`config.mk`:
```
export PLATFORM = asap7
export DESIGN_NAME = ex_muldiv
export DESIGN_NICKNAME = d
export VERILOG_FILES = /design/src/rtl/ex_muldiv.sv
export SDC_FILE = /design/constraint.sdc
export NUM_CORES = 1
export LEC_CHECK = 0
export BUFFER_PORTS_ARGS = -buffer_cell BUFx4_ASAP7_75t_R
export CORE_MARGIN = 1.5
export CORE_UTILIZATION = 35
export CORNER = BC
export CTS_CLUSTER_SIZE = 8
export DETAILED_ROUTE_END_ITERATION = 8
export PLACE_DENSITY = 0.6
export SKIP_LAST_GASP = 1
export SYNTH_ARGS = -nofsm -noshare
export SYNTH_HDL_FRONTEND = slang
export SYNTH_SLANG_ARGS = --single-unit
```
`constraint.sdc`:
```
# times in ps, capacitances in fF
create_clock -name clk -period 594 [get_ports clk]
set_input_delay 118.8 -clock clk [delete_from_list [all_inputs] [get_ports clk]]
set_output_delay 118.8 -clock clk [all_outputs]
set_load 1 [all_outputs]
```
`src/rtl/ex_muldiv.sv`:
```
// ex_muldiv: iterative RV32M multiply/divide unit for the EX stage.
// Runs one bit per clock on operand magnitudes, fixes signs in a final cycle,
// and pulses done with the result and destination register.
module ex_muldiv #(
  parameter int XLEN  = 32,
  parameter int CNT_W = 6
) (
  input  logic            clk,
  input  logic            reset,
  input  logic            start,
  input  logic            flush,
  input  logic [2:0]      op_ex,
  input  logic [XLEN-1:0] rs1Data_ex,
  input  logic [XLEN-1:0] rs2Data_ex,
  input  logic [4:0]      rdAddr_ex,
  output logic            busy,
  output logic            done,
  output logic [XLEN-1:0] result_md,
  output logic [4:0]      rdAddr_md
);

  typedef enum logic [1:0] {S_IDLE, S_CALC, S_FIX, S_DONE} state_t;

  localparam logic [XLEN-1:0] MIN_NEG = {1'b1, {(XLEN-1){1'b0}}};

  state_t            state_q, state_d;
  logic [CNT_W-1:0]  cnt_q;
  logic [2:0]        op_q;
  logic [4:0]        rd_q;
  logic [XLEN-1:0]   a_q;        // multiplicand or divisor magnitude
  logic [2*XLEN-1:0] acc_q;      // {hi, multiplier} or {remainder, quotient}
  logic              neg_q;      // negate the selected result in FIX
  logic              spec_q;     // special-case result already in acc_q low half
  logic [XLEN-1:0]   result_q;
  logic [4:0]        rdout_q;

  logic              accept;
  logic              sa, sb, neg_in, div_zero, div_ovf, spec_in;
  logic [XLEN-1:0]   mag1, mag2, spec_val;
  logic [XLEN:0]     mul_sum, div_rem, div_diff;
  logic [2*XLEN-1:0] acc_d, prod_s;
  logic [XLEN-1:0]   quot_s, rem_s, fix_res_d;

  // Accept decode: operand signedness, magnitudes and divide special cases.
  always_comb begin
    accept   = start && !flush && (state_q == S_IDLE || state_q == S_DONE);
    sa       = 1'b0;
    sb       = 1'b0;
    case (op_ex)
      3'b001, 3'b100, 3'b110: begin
        sa = rs1Data_ex[XLEN-1];
        sb = rs2Data_ex[XLEN-1];
      end
      3'b010:  sa = rs1Data_ex[XLEN-1];
      default: ;
    endcase
    mag1     = sa ? -rs1Data_ex : rs1Data_ex;
    mag2     = sb ? -rs2Data_ex : rs2Data_ex;
    // Remainder follows the dividend's sign; everything else the sign product.
    neg_in   = (op_ex[2] && op_ex[1]) ? sa : (sa ^ sb);
    div_zero = op_ex[2] && (rs2Data_ex == '0);
    div_ovf  = op_ex[2] && !op_ex[0] && (rs1Data_ex == MIN_NEG) && (rs2Data_ex == '1);
    spec_in  = div_zero || div_ovf;
    if (div_zero) spec_val = op_ex[1] ? rs1Data_ex : '1;
    else          spec_val = op_ex[1] ? '0 : MIN_NEG;
  end

  // One shift-add or restoring-divide step, and the FIX-cycle result select.
  always_comb begin
    mul_sum  = {1'b0, acc_q[2*XLEN-1:XLEN]} + {1'b0, (acc_q[0] ? a_q : '0)};
    div_rem  = acc_q[2*XLEN-1:XLEN-1];
    div_diff = div_rem - {1'b0, a_q};
    if (op_q[2]) begin
      if (!div_diff[XLEN]) acc_d = {div_diff[XLEN-1:0], acc_q[XLEN-2:0], 1'b1};
      else                 acc_d = {acc_q[2*XLEN-2:0], 1'b0};
    end else begin
      acc_d = {mul_sum, acc_q[XLEN-1:1]};
    end
    prod_s = neg_q ? -acc_q : acc_q;
    quot_s = neg_q ? -acc_q[XLEN-1:0] : acc_q[XLEN-1:0];
    rem_s  = neg_q ? -acc_q[2*XLEN-1:XLEN] : acc_q[2*XLEN-1:XLEN];
    if (spec_q)            fix_res_d = acc_q[XLEN-1:0];
    else if (op_q[2])      fix_res_d = op_q[1] ? rem_s : quot_s;
    else if (op_q == 3'b000) fix_res_d = prod_s[XLEN-1:0];
    else                   fix_res_d = prod_s[2*XLEN-1:XLEN];
  end

  // FSM state register.
  always_ff @(posedge clk or negedge reset) begin
    if (!reset) state_q <= S_IDLE;
    else        state_q <= state_d;
  end

  // FSM next state and status outputs; flush overrides everything.
  always_comb begin
    state_d = state_q;
    busy    = 1'b0;
    done    = 1'b0;
    case (state_q)
      S_IDLE, S_DONE: state_d = accept ? (spec_in ? S_FIX : S_CALC) : S_IDLE;
      S_CALC:         if (cnt_q == CNT_W'(XLEN-1)) state_d = S_FIX;
      S_FIX:          state_d = S_DONE;
      default:        state_d = S_IDLE;
    endcase
    if (flush) state_d = S_IDLE;
    busy = (state_q == S_CALC) || (state_q == S_FIX);
    done = (state_q == S_DONE);
  end

  // Datapath: latch on accept, iterate in CALC, load result in FIX.
  always_ff @(posedge clk or negedge reset) begin
    if (!reset) begin
      cnt_q    <= '0;
      op_q     <= '0;
      rd_q     <= '0;
      a_q      <= '0;
      acc_q    <= '0;
      neg_q    <= 1'b0;
      spec_q   <= 1'b0;
      result_q <= '0;
      rdout_q  <= '0;
    end else if (accept) begin
      cnt_q  <= '0;
      op_q   <= op_ex;
      rd_q   <= rdAddr_ex;
      a_q    <= op_ex[2] ? mag2 : mag1;
      acc_q  <= spec_in ? {{XLEN{1'b0}}, spec_val}
                        : {{XLEN{1'b0}}, (op_ex[2] ? mag1 : mag2)};
      neg_q  <= neg_in;
      spec_q <= spec_in;
    end else if (!flush) begin
      if (state_q == S_CALC) begin
        cnt_q <= cnt_q + 1'b1;
        acc_q <= acc_d;
      end
      if (state_q == S_FIX) begin
        result_q <= fix_res_d;
        rdout_q  <= rd_q;
      end
    end
  end

  assign result_md = result_q;
  assign rdAddr_md = rdout_q;

endmodule

```
==> impl_metrics.env, run 1 <==
export IMPL_clockRootBuffer="BUFx8"
export IMPL_drt_first_pass_iters=4
export IMPL_finalMaxSlewViolations=0
export IMPL_slowest_stage="DFFASRHQNx1"
export IMPL_avgSynthCellArea_um2=0.120
export IMPL_n_antenna_cell=0
export IMPL_max_freq_ghz=2.21
export IMPL_grt_max_degree=80
export IMPL_syn2layout_area_growth_pct=7.65
export IMPL_grt_usage=0.103
export IMPL_postCtsSetupBuffers=0
export IMPL_hold_path_class="reg -> reg"
export IMPL_finalCriticalPeriod_ps=452
export IMPL_wl_m4_um=892
export IMPL_via_per_inst=8.61
export IMPL_r2r_start="acc_q[32]"
export IMPL_hold_viol=0
export IMPL_critPathCaptureType="flop"
export IMPL_holdBufCountCts=0
export IMPL_critPathLaunchType="flop"
export IMPL_grt_overflow=0
export IMPL_final_common_cell="AO21x1"
export IMPL_tns_ps=0
export IMPL_r2r_slack_ps=142
export IMPL_core_area_um2=793
export IMPL_drc=0
export IMPL_cts_tree="done"
export IMPL_routed_wl_um=8580
export IMPL_crit_chain="FAx1, MAJx2, MAJx2, AO21x1, AO211x2, AO21x1, AOI211x1, AO211x2, BUFx3, AND2x2, XNOR2x2, AO222x2"
export IMPL_wl_m3_um=4240
export IMPL_clockBufferDepth=2
export IMPL_drt_iter0_markers=676
export IMPL_wl_per_cell_um=3.15
export IMPL_numCtsBuffers=17
export IMPL_drive_gt1_frac=0.412
export IMPL_fin_ws_ps=142
export IMPL_grt_pass1_vias=20057
export IMPL_synth_area_um2=280
export IMPL_m2_length_um=3260
export IMPL_maxCapViolCount=0
export IMPL_num_vias=23426
export IMPL_dp_hpwl_um=6600
export IMPL_gp_congestion=0.624
export IMPL_finalClockSkew_ps=6.60
export IMPL_die_x_um=31.3
export IMPL_grt_pass1_wl_um=12400
export IMPL_postCtsResizedCells=0
export IMPL_ant_nets=0
export IMPL_synth_async_reset_ratio=1.00
export IMPL_hold_start="result_md[8]"
export IMPL_power_density_mw_per_mm2=17200
export IMPL_cts_sinks=151
export IMPL_final_nets=2527
export IMPL_holdPathEnd="result_md[8]"
export IMPL_ir_drop_uv=7330
export IMPL_ys_flop_type="DFFASRHQNx1"
export IMPL_required_ps=640
export IMPL_yosys_warnings=1
export IMPL_dp_slack_ps=99.5
export IMPL_slew_headroom=0.0628
export IMPL_synth_cells=2333
export IMPL_rsz0062_at_grt="no"
export IMPL_num_io_pins=115
export IMPL_fp_dieH_um=31.3
export IMPL_num_rows=104
export IMPL_status="completed"
export IMPL_maxUsedRoutingLayer="M6"
export IMPL_die_area_um2=978
export IMPL_r2r_end="acc_q[50]"
export IMPL_holdPathStages=1
export IMPL_netlist_cell_type_count=43
export IMPL_tightest_slew_ps=300
export IMPL_clk_latency_ps=64
export IMPL_critPathKind="reg -> reg"
export IMPL_worst_path_max_fanout=29
export IMPL_finalCritPeriodShare=0.760
export IMPL_final_cell_mix="259 x AO21x1, 244 x XNOR2x2, 171 x AND2x2"
export IMPL_ys_ff_latch=151
export IMPL_rr_worst_depth=12
export IMPL_ctsHtreeMaxLevel=4
export IMPL_port_buffers=114
export IMPL_setup_viol=0
export IMPL_slowest_delay_ps=73
export IMPL_clk_pin_slew_ps=11
export IMPL_ys_seq_area_frac=0.205
export IMPL_start_util=0.353
export IMPL_crit_arrival_ps=498
export IMPL_p_leak_nw=198
cells in the mapped netlist (all sizes together), types with 25 or more instances:
library cell  instances  area (um^2)
XOR2                 39         6.25
AO32                 32         3.73
OA211                93         10.8
OR2                  62         5.42
AND2                172         15.1
NOR2                 94         8.22
AO221                31         4.52
OR3                  95         8.33
MAJ                  34         4.46
AND4                 39         3.98
INV                 164         7.17
AO21                259         22.7
NAND2               134         11.7
XNOR2               244         39.1
BUF                 197         14.4
OAI21                63         7.35
DFFASRHQN           151         57.2
OR4                  32         3.27
AND3                103         9.01
OA21                148         15.1
AOI21                25         2.92
routing by layer:
metal | up-vias | GRT usage
M2 | 13319 | 0.240
M3 | 1667 | 0.212
M6 | 0 | 0
M1 | 8269 | -
M4 | 165 | 0.0297
M5 | 6 | 0.0194
M7 | - | 0
sequential cells by signal, summed over array words and instances, names as in the netlist, 2 cells and up:
| register | flops |
|---|---|
| rd_q | 5 |
| a_q | 32 |
| cnt_q | 6 |
| state_q | 2 |
| op_q | 3 |
| result_md | 32 |
| rdAddr_md | 5 |
| acc_q | 64 |
area by class of cell:
| type | instances | area [um^2] |
|---|---|---|
| Timing Repair Buffer | 144 | 14.6 |
| Tap cell | 261 | 7.61 |
| Multi-Input combinational cell | 1820 | 201 |
| Clock buffer | 22 | 6.15 |
| Tie cell | 151 | 6.60 |
| Fill cell | 4006 | 492 |
| Inverter | 164 | 7.17 |
| Sequential cell | 151 | 57.2 |
| Clock inverter | 8 | 0.977 |
worst max-delay path, delay by kind of cell, from the launching register on:
family | cells | cell delay, ps
xor gates and xnor gates | 1 | 20
DFF | 1 | 73
and+or+nand+nor | 1 | 19
adders and majority gates | 3 | 86
buffers and inverters | 1 | 35
AOI/OAI and AO/OA | 6 | 189
kinds of logic (layout without fill, tap and decap cells):
group                      Yosys count  after routing  share of synthesized area
and+or+nand+nor                    771            771                      0.250
DFF                                151            151                      0.205
adders and majority gates           36             36                     0.0174
buffers and inverters              361            338                     0.0773
other                                1            151                   0.000156
AOI/OAI and AO/OA                  730            730                      0.288
xor gates and xnor gates           283            283                      0.162
stage by stage:
step | instance area (um^2) | util | power (mW) | hold WS (ps) | cells
after global placement | 294 | 0.371 | 4.62 | 39.3 | 2691
after global routing | 301 | 0.380 | 5.33 | 41.4 | 2721
after floorplan | 286 | - | 4.16 | 37.3 | 2483
after detailed placement | 294 | 0.371 | 4.65 | 40.1 | 2691
after CTS | 301 | 0.380 | 5.15 | 40.3 | 2721
final | 301 | 0.380 | 5.19 | 40.3 | 2721
worst max path at each step:
stage                end  slack [ps]  depth (start not counted)     startpoint
6_report       acc_q[50]         142                         12      acc_q[32]
5_1_grt        acc_q[50]         134                         12      acc_q[35]
4_1_cts        acc_q[50]         146                         13      acc_q[31]
3_5_place_dp    acc_q[9]         100                         12  rs2Data_ex[0]
3_3_place_gp    acc_q[9]         101                         12  rs2Data_ex[0]
2_1_floorplan  acc_q[59]         113                         19       acc_q[0]
power breakdown:
part           switching, mW  total (mW)  internal [mW]
logic                   1.64        3.67           2.03
clock network          0.192       0.497          0.305
registers              0.407        1.03          0.619
Power figures use the tool's default switching activity.
==> run 2, diff against run 1 <==
clock period = 470 ps   (was 594 ps; I/O delays follow)
==> impl_metrics.env, run 2 (synthesized netlist as in run 1, its figures left out) <==
export IMPL_status="completed"
export IMPL_clockRootBuffer="BUFx8"
export IMPL_required_ps=526
export IMPL_tightest_slew_ps=211
export IMPL_n_antenna_cell=0
export IMPL_crit_path_frequent_cell="AO21x1"
export IMPL_nFillCells=4013
export IMPL_drt_first_pass_iters=4
export IMPL_final_cell_mix="259 x AO21x1, 244 x XNOR2x2, 171 x AND2x2"
export IMPL_r2r_slack_ps=40
export IMPL_grt_overflow=0
export IMPL_final_nets=2558
export IMPL_drt_iter0_markers=750
export IMPL_critPathCaptureType="flop"
export IMPL_grt_util_m3=0.212
export IMPL_power_mw=6.65
export IMPL_start_util=0.353
export IMPL_port_buffers=114
export IMPL_max_flop_register="acc_q"
export IMPL_critPathLaunchType="flop"
export IMPL_grt_usage=0.104
export IMPL_tns_ps=0
export IMPL_finalCriticalPeriod_ps=430
export IMPL_dp_hpwl_um=6660
export IMPL_fin_ws_ps=39.7
export IMPL_setup_worst_path_end="acc_q[37]"
export IMPL_grt_max_degree=110
export IMPL_postCtsSetupBuffers=0
export IMPL_ir_drop_uv=8170
export IMPL_worst_path_max_fanout=18
export IMPL_multiInputGateArea_um2=201
export IMPL_setup_viol=0
export IMPL_grt_pass1_vias=20096
export IMPL_via_per_inst=8.59
export IMPL_clk_pin_slew_ps=11
export IMPL_critPathKind="reg -> reg"
export IMPL_slew_headroom=0.340
export IMPL_largest_register_ffs=64
export IMPL_num_rows=104
export IMPL_drc=0
export IMPL_gp_congestion=0.619
export IMPL_routed_wl_um=8640
export IMPL_max_freq_ghz=2.32
export IMPL_globalRoutem4Util=0.0297
export IMPL_dp_slack_ps=20.0
export IMPL_cts_sinks=151
export IMPL_cp_depth=14
export IMPL_syn2layout_area_growth_pct=8.95
export IMPL_register_area_um2=57.2
export IMPL_holdBufCountCts=0
export IMPL_wl_per_cell_um=3.14
export IMPL_r2r_end="acc_q[37]"
export IMPL_ant_nets=0
export IMPL_rr_worst_depth=14
export IMPL_path_delay_family="compound AO/OA/AOI/OAI gates"
export IMPL_postCtsResizedCells=0
export IMPL_cts_tree="done"
export IMPL_crit_chain="INVx1, AND2x2, FAx1, MAJx2, MAJx2, AO21x1, AO211x2, AO21x1, AO21x1, AO211x2, BUFx6f, AND3x1, XNOR2x2, AO222x2"
export IMPL_finalMaxSlewViolations=0
export IMPL_finalClockSkew_ps=6.51
export IMPL_die_x_um=31.3
export IMPL_ctsHtreeMaxLevel=4
export IMPL_numCtsBuffers=17
export IMPL_cp_num_buf_inv=2
export IMPL_slowest_delay_ps=51
export IMPL_rsz0062_at_grt="no"
export IMPL_busiest_layer="M2"
export IMPL_clockBufferDepth=2
export IMPL_core_area_um2=793
export IMPL_num_io_pins=115
export IMPL_fp_dieH_um=31.3
export IMPL_die_area_um2=978
export IMPL_hold_viol=0
export IMPL_r2r_start="a_q[0]"
export IMPL_crit_arrival_ps=487
export IMPL_hold_path_class="reg -> reg"
export IMPL_grt_pass1_wl_um=12400
export IMPL_num_vias=23650
export IMPL_drive_gt1_frac=0.420
export IMPL_m2_usage=0.242
export IMPL_maxCapViolCount=0
export IMPL_p_leak_nw=202
export IMPL_startpoint="a_q[0]"
export IMPL_finalCritPeriodShare=0.916
export IMPL_slowest_stage="DFFASRHQNx1"
export IMPL_clk_latency_ps=65
export IMPL_power_density_mw_per_mm2=21800
export IMPL_final_common_cell="AO21x1"
## run 2: cell types whose count changed in the layout (fill, tap and decap cells not counted), sizes merged
cell,change
INV,-2
BUF,+35
## run 2: per-stage QoR
stage / utilization / cells / hold WS, ps / cell area, um^2
3_3_place_gp: 0.375 / 2722 / 39.3 / 297
4_1_cts: 0.385 / 2754 / 39.8 / 305
5_1_grt: 0.385 / 2754 / 40.9 / 305
3_5_place_dp: 0.375 / 2722 / 39.6 / 297
2_1_floorplan: - / 2483 / 37.3 / 286
6_report: 0.385 / 2754 / 39.8 / 305
## run 2: power by group
group	leakage, nW	switching, mW	total (mW)	internal, mW
clock	7.43	0.240	0.677	0.437
combinational	177	2.19	4.77	2.59
sequential	17.3	0.421	1.20	0.781
## run 2: per-layer routing
metal | up-vias | routed length, um
M1 | 8333 | -
M2 | 13339 | 3240
M3 | 1812 | 4240
M4 | 166 | 986
M5 | 0 | 180
M6 | 0 | 0
M7 | - | 0
## run 2: area by class of cell
| class | instances | share of cell area |
|---|---|---|
| timing repair buffer | 175 | 0.0574 |
| multi-input combinational | 1820 | 0.659 |
| clock inverter | 6 | 0.00249 |
| tap | 261 | 0.0250 |
| tie | 151 | 0.0217 |
| sequential | 151 | 0.188 |
| clock buffer | 26 | 0.0232 |
| inverter | 164 | 0.0235 |
## run 2: how the worst min path moves through the flow
stage                  from            to  slack [ps]  depth (start not counted)
2_1_floorplan  result_md[0]  result_md[0]          37                          1
3_3_place_gp   result_md[5]  result_md[5]          39                          1
3_5_place_dp   result_md[0]  result_md[0]          40                          1
4_1_cts        result_md[0]  result_md[0]          40                          1
5_1_grt        result_md[5]  result_md[5]          41                          1
6_report       result_md[0]  result_md[0]          40                          1
==> run 3, diff against run 2 <==
PLACE_DENSITY = unset   (was 0.6)
PLACE_DENSITY_LB_ADDON = 0.25   (was unset)
==> impl_metrics.env, run 3 (synthesized netlist as in run 1, its figures left out) <==
export IMPL_status="completed"
export IMPL_r2r_end="acc_q[37]"
export IMPL_port_buffers=114
export IMPL_grt_usage=0.106
export IMPL_dp_hpwl_um=6800
export IMPL_grt_pass1_vias=19806
export IMPL_clockBufferDepth=2
export IMPL_die_area_um2=978
export IMPL_crit_path_frequent_cell="AO21x1"
export IMPL_ir_drop_uv=7730
export IMPL_path_delay_family="compound AO/OA/AOI/OAI gates"
export IMPL_slew_headroom=0.0451
export IMPL_clk_pin_slew_ps=10
export IMPL_start_util=0.353
export IMPL_nFillCells=4041
export IMPL_finalCritPeriodShare=0.895
export IMPL_num_rows=104
export IMPL_num_io_pins=115
export IMPL_hold_start="result_md[5]"
export IMPL_finalCriticalPeriod_ps=420
export IMPL_n_antenna_cell=0
export IMPL_grt_max_degree=111
export IMPL_max_freq_ghz=2.38
export IMPL_num_vias=23437
export IMPL_gp_congestion=0.614
export IMPL_clockRootBuffer="BUFx8"
export IMPL_syn2layout_area_growth_pct=8.84
export IMPL_numCtsBuffers=17
export IMPL_postCtsSetupBuffers=0
export IMPL_hold_viol=0
export IMPL_tns_ps=0
export IMPL_cts_tree="done"
export IMPL_clk_latency_ps=68
export IMPL_rr_worst_depth=13
export IMPL_finalClockSkew_ps=12.6
export IMPL_worst_path_max_fanout=31
export IMPL_final_cells=2759
export IMPL_largest_register_ffs=64
export IMPL_grt_overflow=0
export IMPL_via_per_inst=8.49
export IMPL_place_inst=2729
export IMPL_postCtsResizedCells=0
export IMPL_ant_nets=0
export IMPL_drt_first_pass_iters=4
export IMPL_register_area_um2=57.2
export IMPL_wl_per_cell_um=3.18
export IMPL_drc=0
export IMPL_drt_iter0_markers=607
export IMPL_slowest_delay_ps=53
export IMPL_crit_arrival_ps=475
export IMPL_maxCapViolCount=0
export IMPL_drive_gt1_frac=0.421
export IMPL_hold_path_class="reg -> reg"
export IMPL_multiInputGateArea_um2=201
export IMPL_critPathCaptureType="flop"
export IMPL_holdPathStages=1
export IMPL_final_common_cell="AO21x1"
export IMPL_routed_wl_um=8780
export IMPL_die_x_um=31.3
export IMPL_tightest_slew_ps=306
export IMPL_cp_num_buf_inv=1
export IMPL_core_area_um2=793
export IMPL_power_density_mw_per_mm2=21700
export IMPL_final_nets=2565
export IMPL_finalMaxSlewViolations=0
export IMPL_p_leak_nw=201
export IMPL_setup_viol=0
export IMPL_final_cell_mix="259 x AO21x1, 244 x XNOR2x2, 171 x AND2x2"
export IMPL_crit_chain="INVx1, AND2x2, FAx1, MAJx2, MAJx2, AO21x1, AO211x2, AO21x1, AO21x1, AO211x2, AND3x1, XNOR2x2, AO222x2"
export IMPL_ctsHtreeMaxLevel=4
export IMPL_required_ps=524
export IMPL_slowest_stage="AO211x2"
export IMPL_max_flop_register="acc_q"
export IMPL_critPathKind="reg -> reg"
export IMPL_holdBufCountCts=0
export IMPL_r2r_start="a_q[0]"
export IMPL_r2r_slack_ps=50
export IMPL_critPathLaunchType="flop"
export IMPL_grt_pass1_wl_um=12600
export IMPL_rsz0062_at_grt="no"
export IMPL_cts_sinks=151
export IMPL_fp_dieH_um=31.3
export IMPL_holdPathEnd="result_md[5]"
run 3: cell types whose count changed in the layout (fill, tap and decap cells not counted):
| cell | delta |
|---|---|
| INVx3 | -1 |
| BUFx12 | -4 |
| BUFx2 | +1 |
| BUFx8 | -2 |
| BUFx3 | +7 |
| INVx4 | +4 |
run 3: worst max-delay path by stage:
stage / start / depth (start not counted) / slack, ps / endpoint
floorplan: acc_q[0] / 19 / 0.3 / acc_q[59]
global placement: rs2Data_ex[0] / 12 / 21 / acc_q[9]
detailed placement: rs2Data_ex[0] / 12 / 19 / acc_q[9]
CTS: a_q[0] / 13 / 60 / acc_q[37]
global route: a_q[0] / 13 / 43 / acc_q[37]
finish: a_q[0] / 13 / 50 / acc_q[37]
run 3: per-stage QoR:
| step | worst slack (ps) | utilization | hold slack (ps) | cell area [um^2] | power [mW] |
|---|---|---|---|---|---|
| 5_1_grt | 43.0 | 0.384 | 40.9 | 305 | 6.78 |
| 6_report | 49.6 | 0.384 | 40.1 | 305 | 6.60 |
| 3_3_place_gp | 21.2 | 0.375 | 39.4 | 298 | 5.92 |
| 4_1_cts | 60.3 | 0.384 | 40.1 | 305 | 6.55 |
| 2_1_floorplan | 0.291 | - | 37.3 | 286 | 5.26 |
| 3_5_place_dp | 19.4 | 0.375 | 39.9 | 298 | 5.94 |
run 3: final cells by class:
type,count,share of cell area
multi-input cells,1820,0.660
well taps,261,0.0250
inverters,164,0.0235
flip-flops and latches,151,0.188
clock inverters,9,0.00340
repair buffers,182,0.0594
clock buffers,21,0.0192
tie cells,151,0.0217
run 3: power by group:
group          internal [mW]  leakage [nW]  switching, mW
Sequential             0.781          17.3          0.393
Combinational           2.61           178           2.21
Clock                  0.368          6.47          0.238
run 3: metal layers:
layer,track usage,share of wire,vias up,wire length (um)
M7,0,0,-,0
M6,0,0,0,0
M5,0.0160,0.016,0,138
M4,0.0249,0.092,143,811
M3,0.217,0.49,1596,4340
M2,0.254,0.40,13352,3490
M1,-,-,8346,-
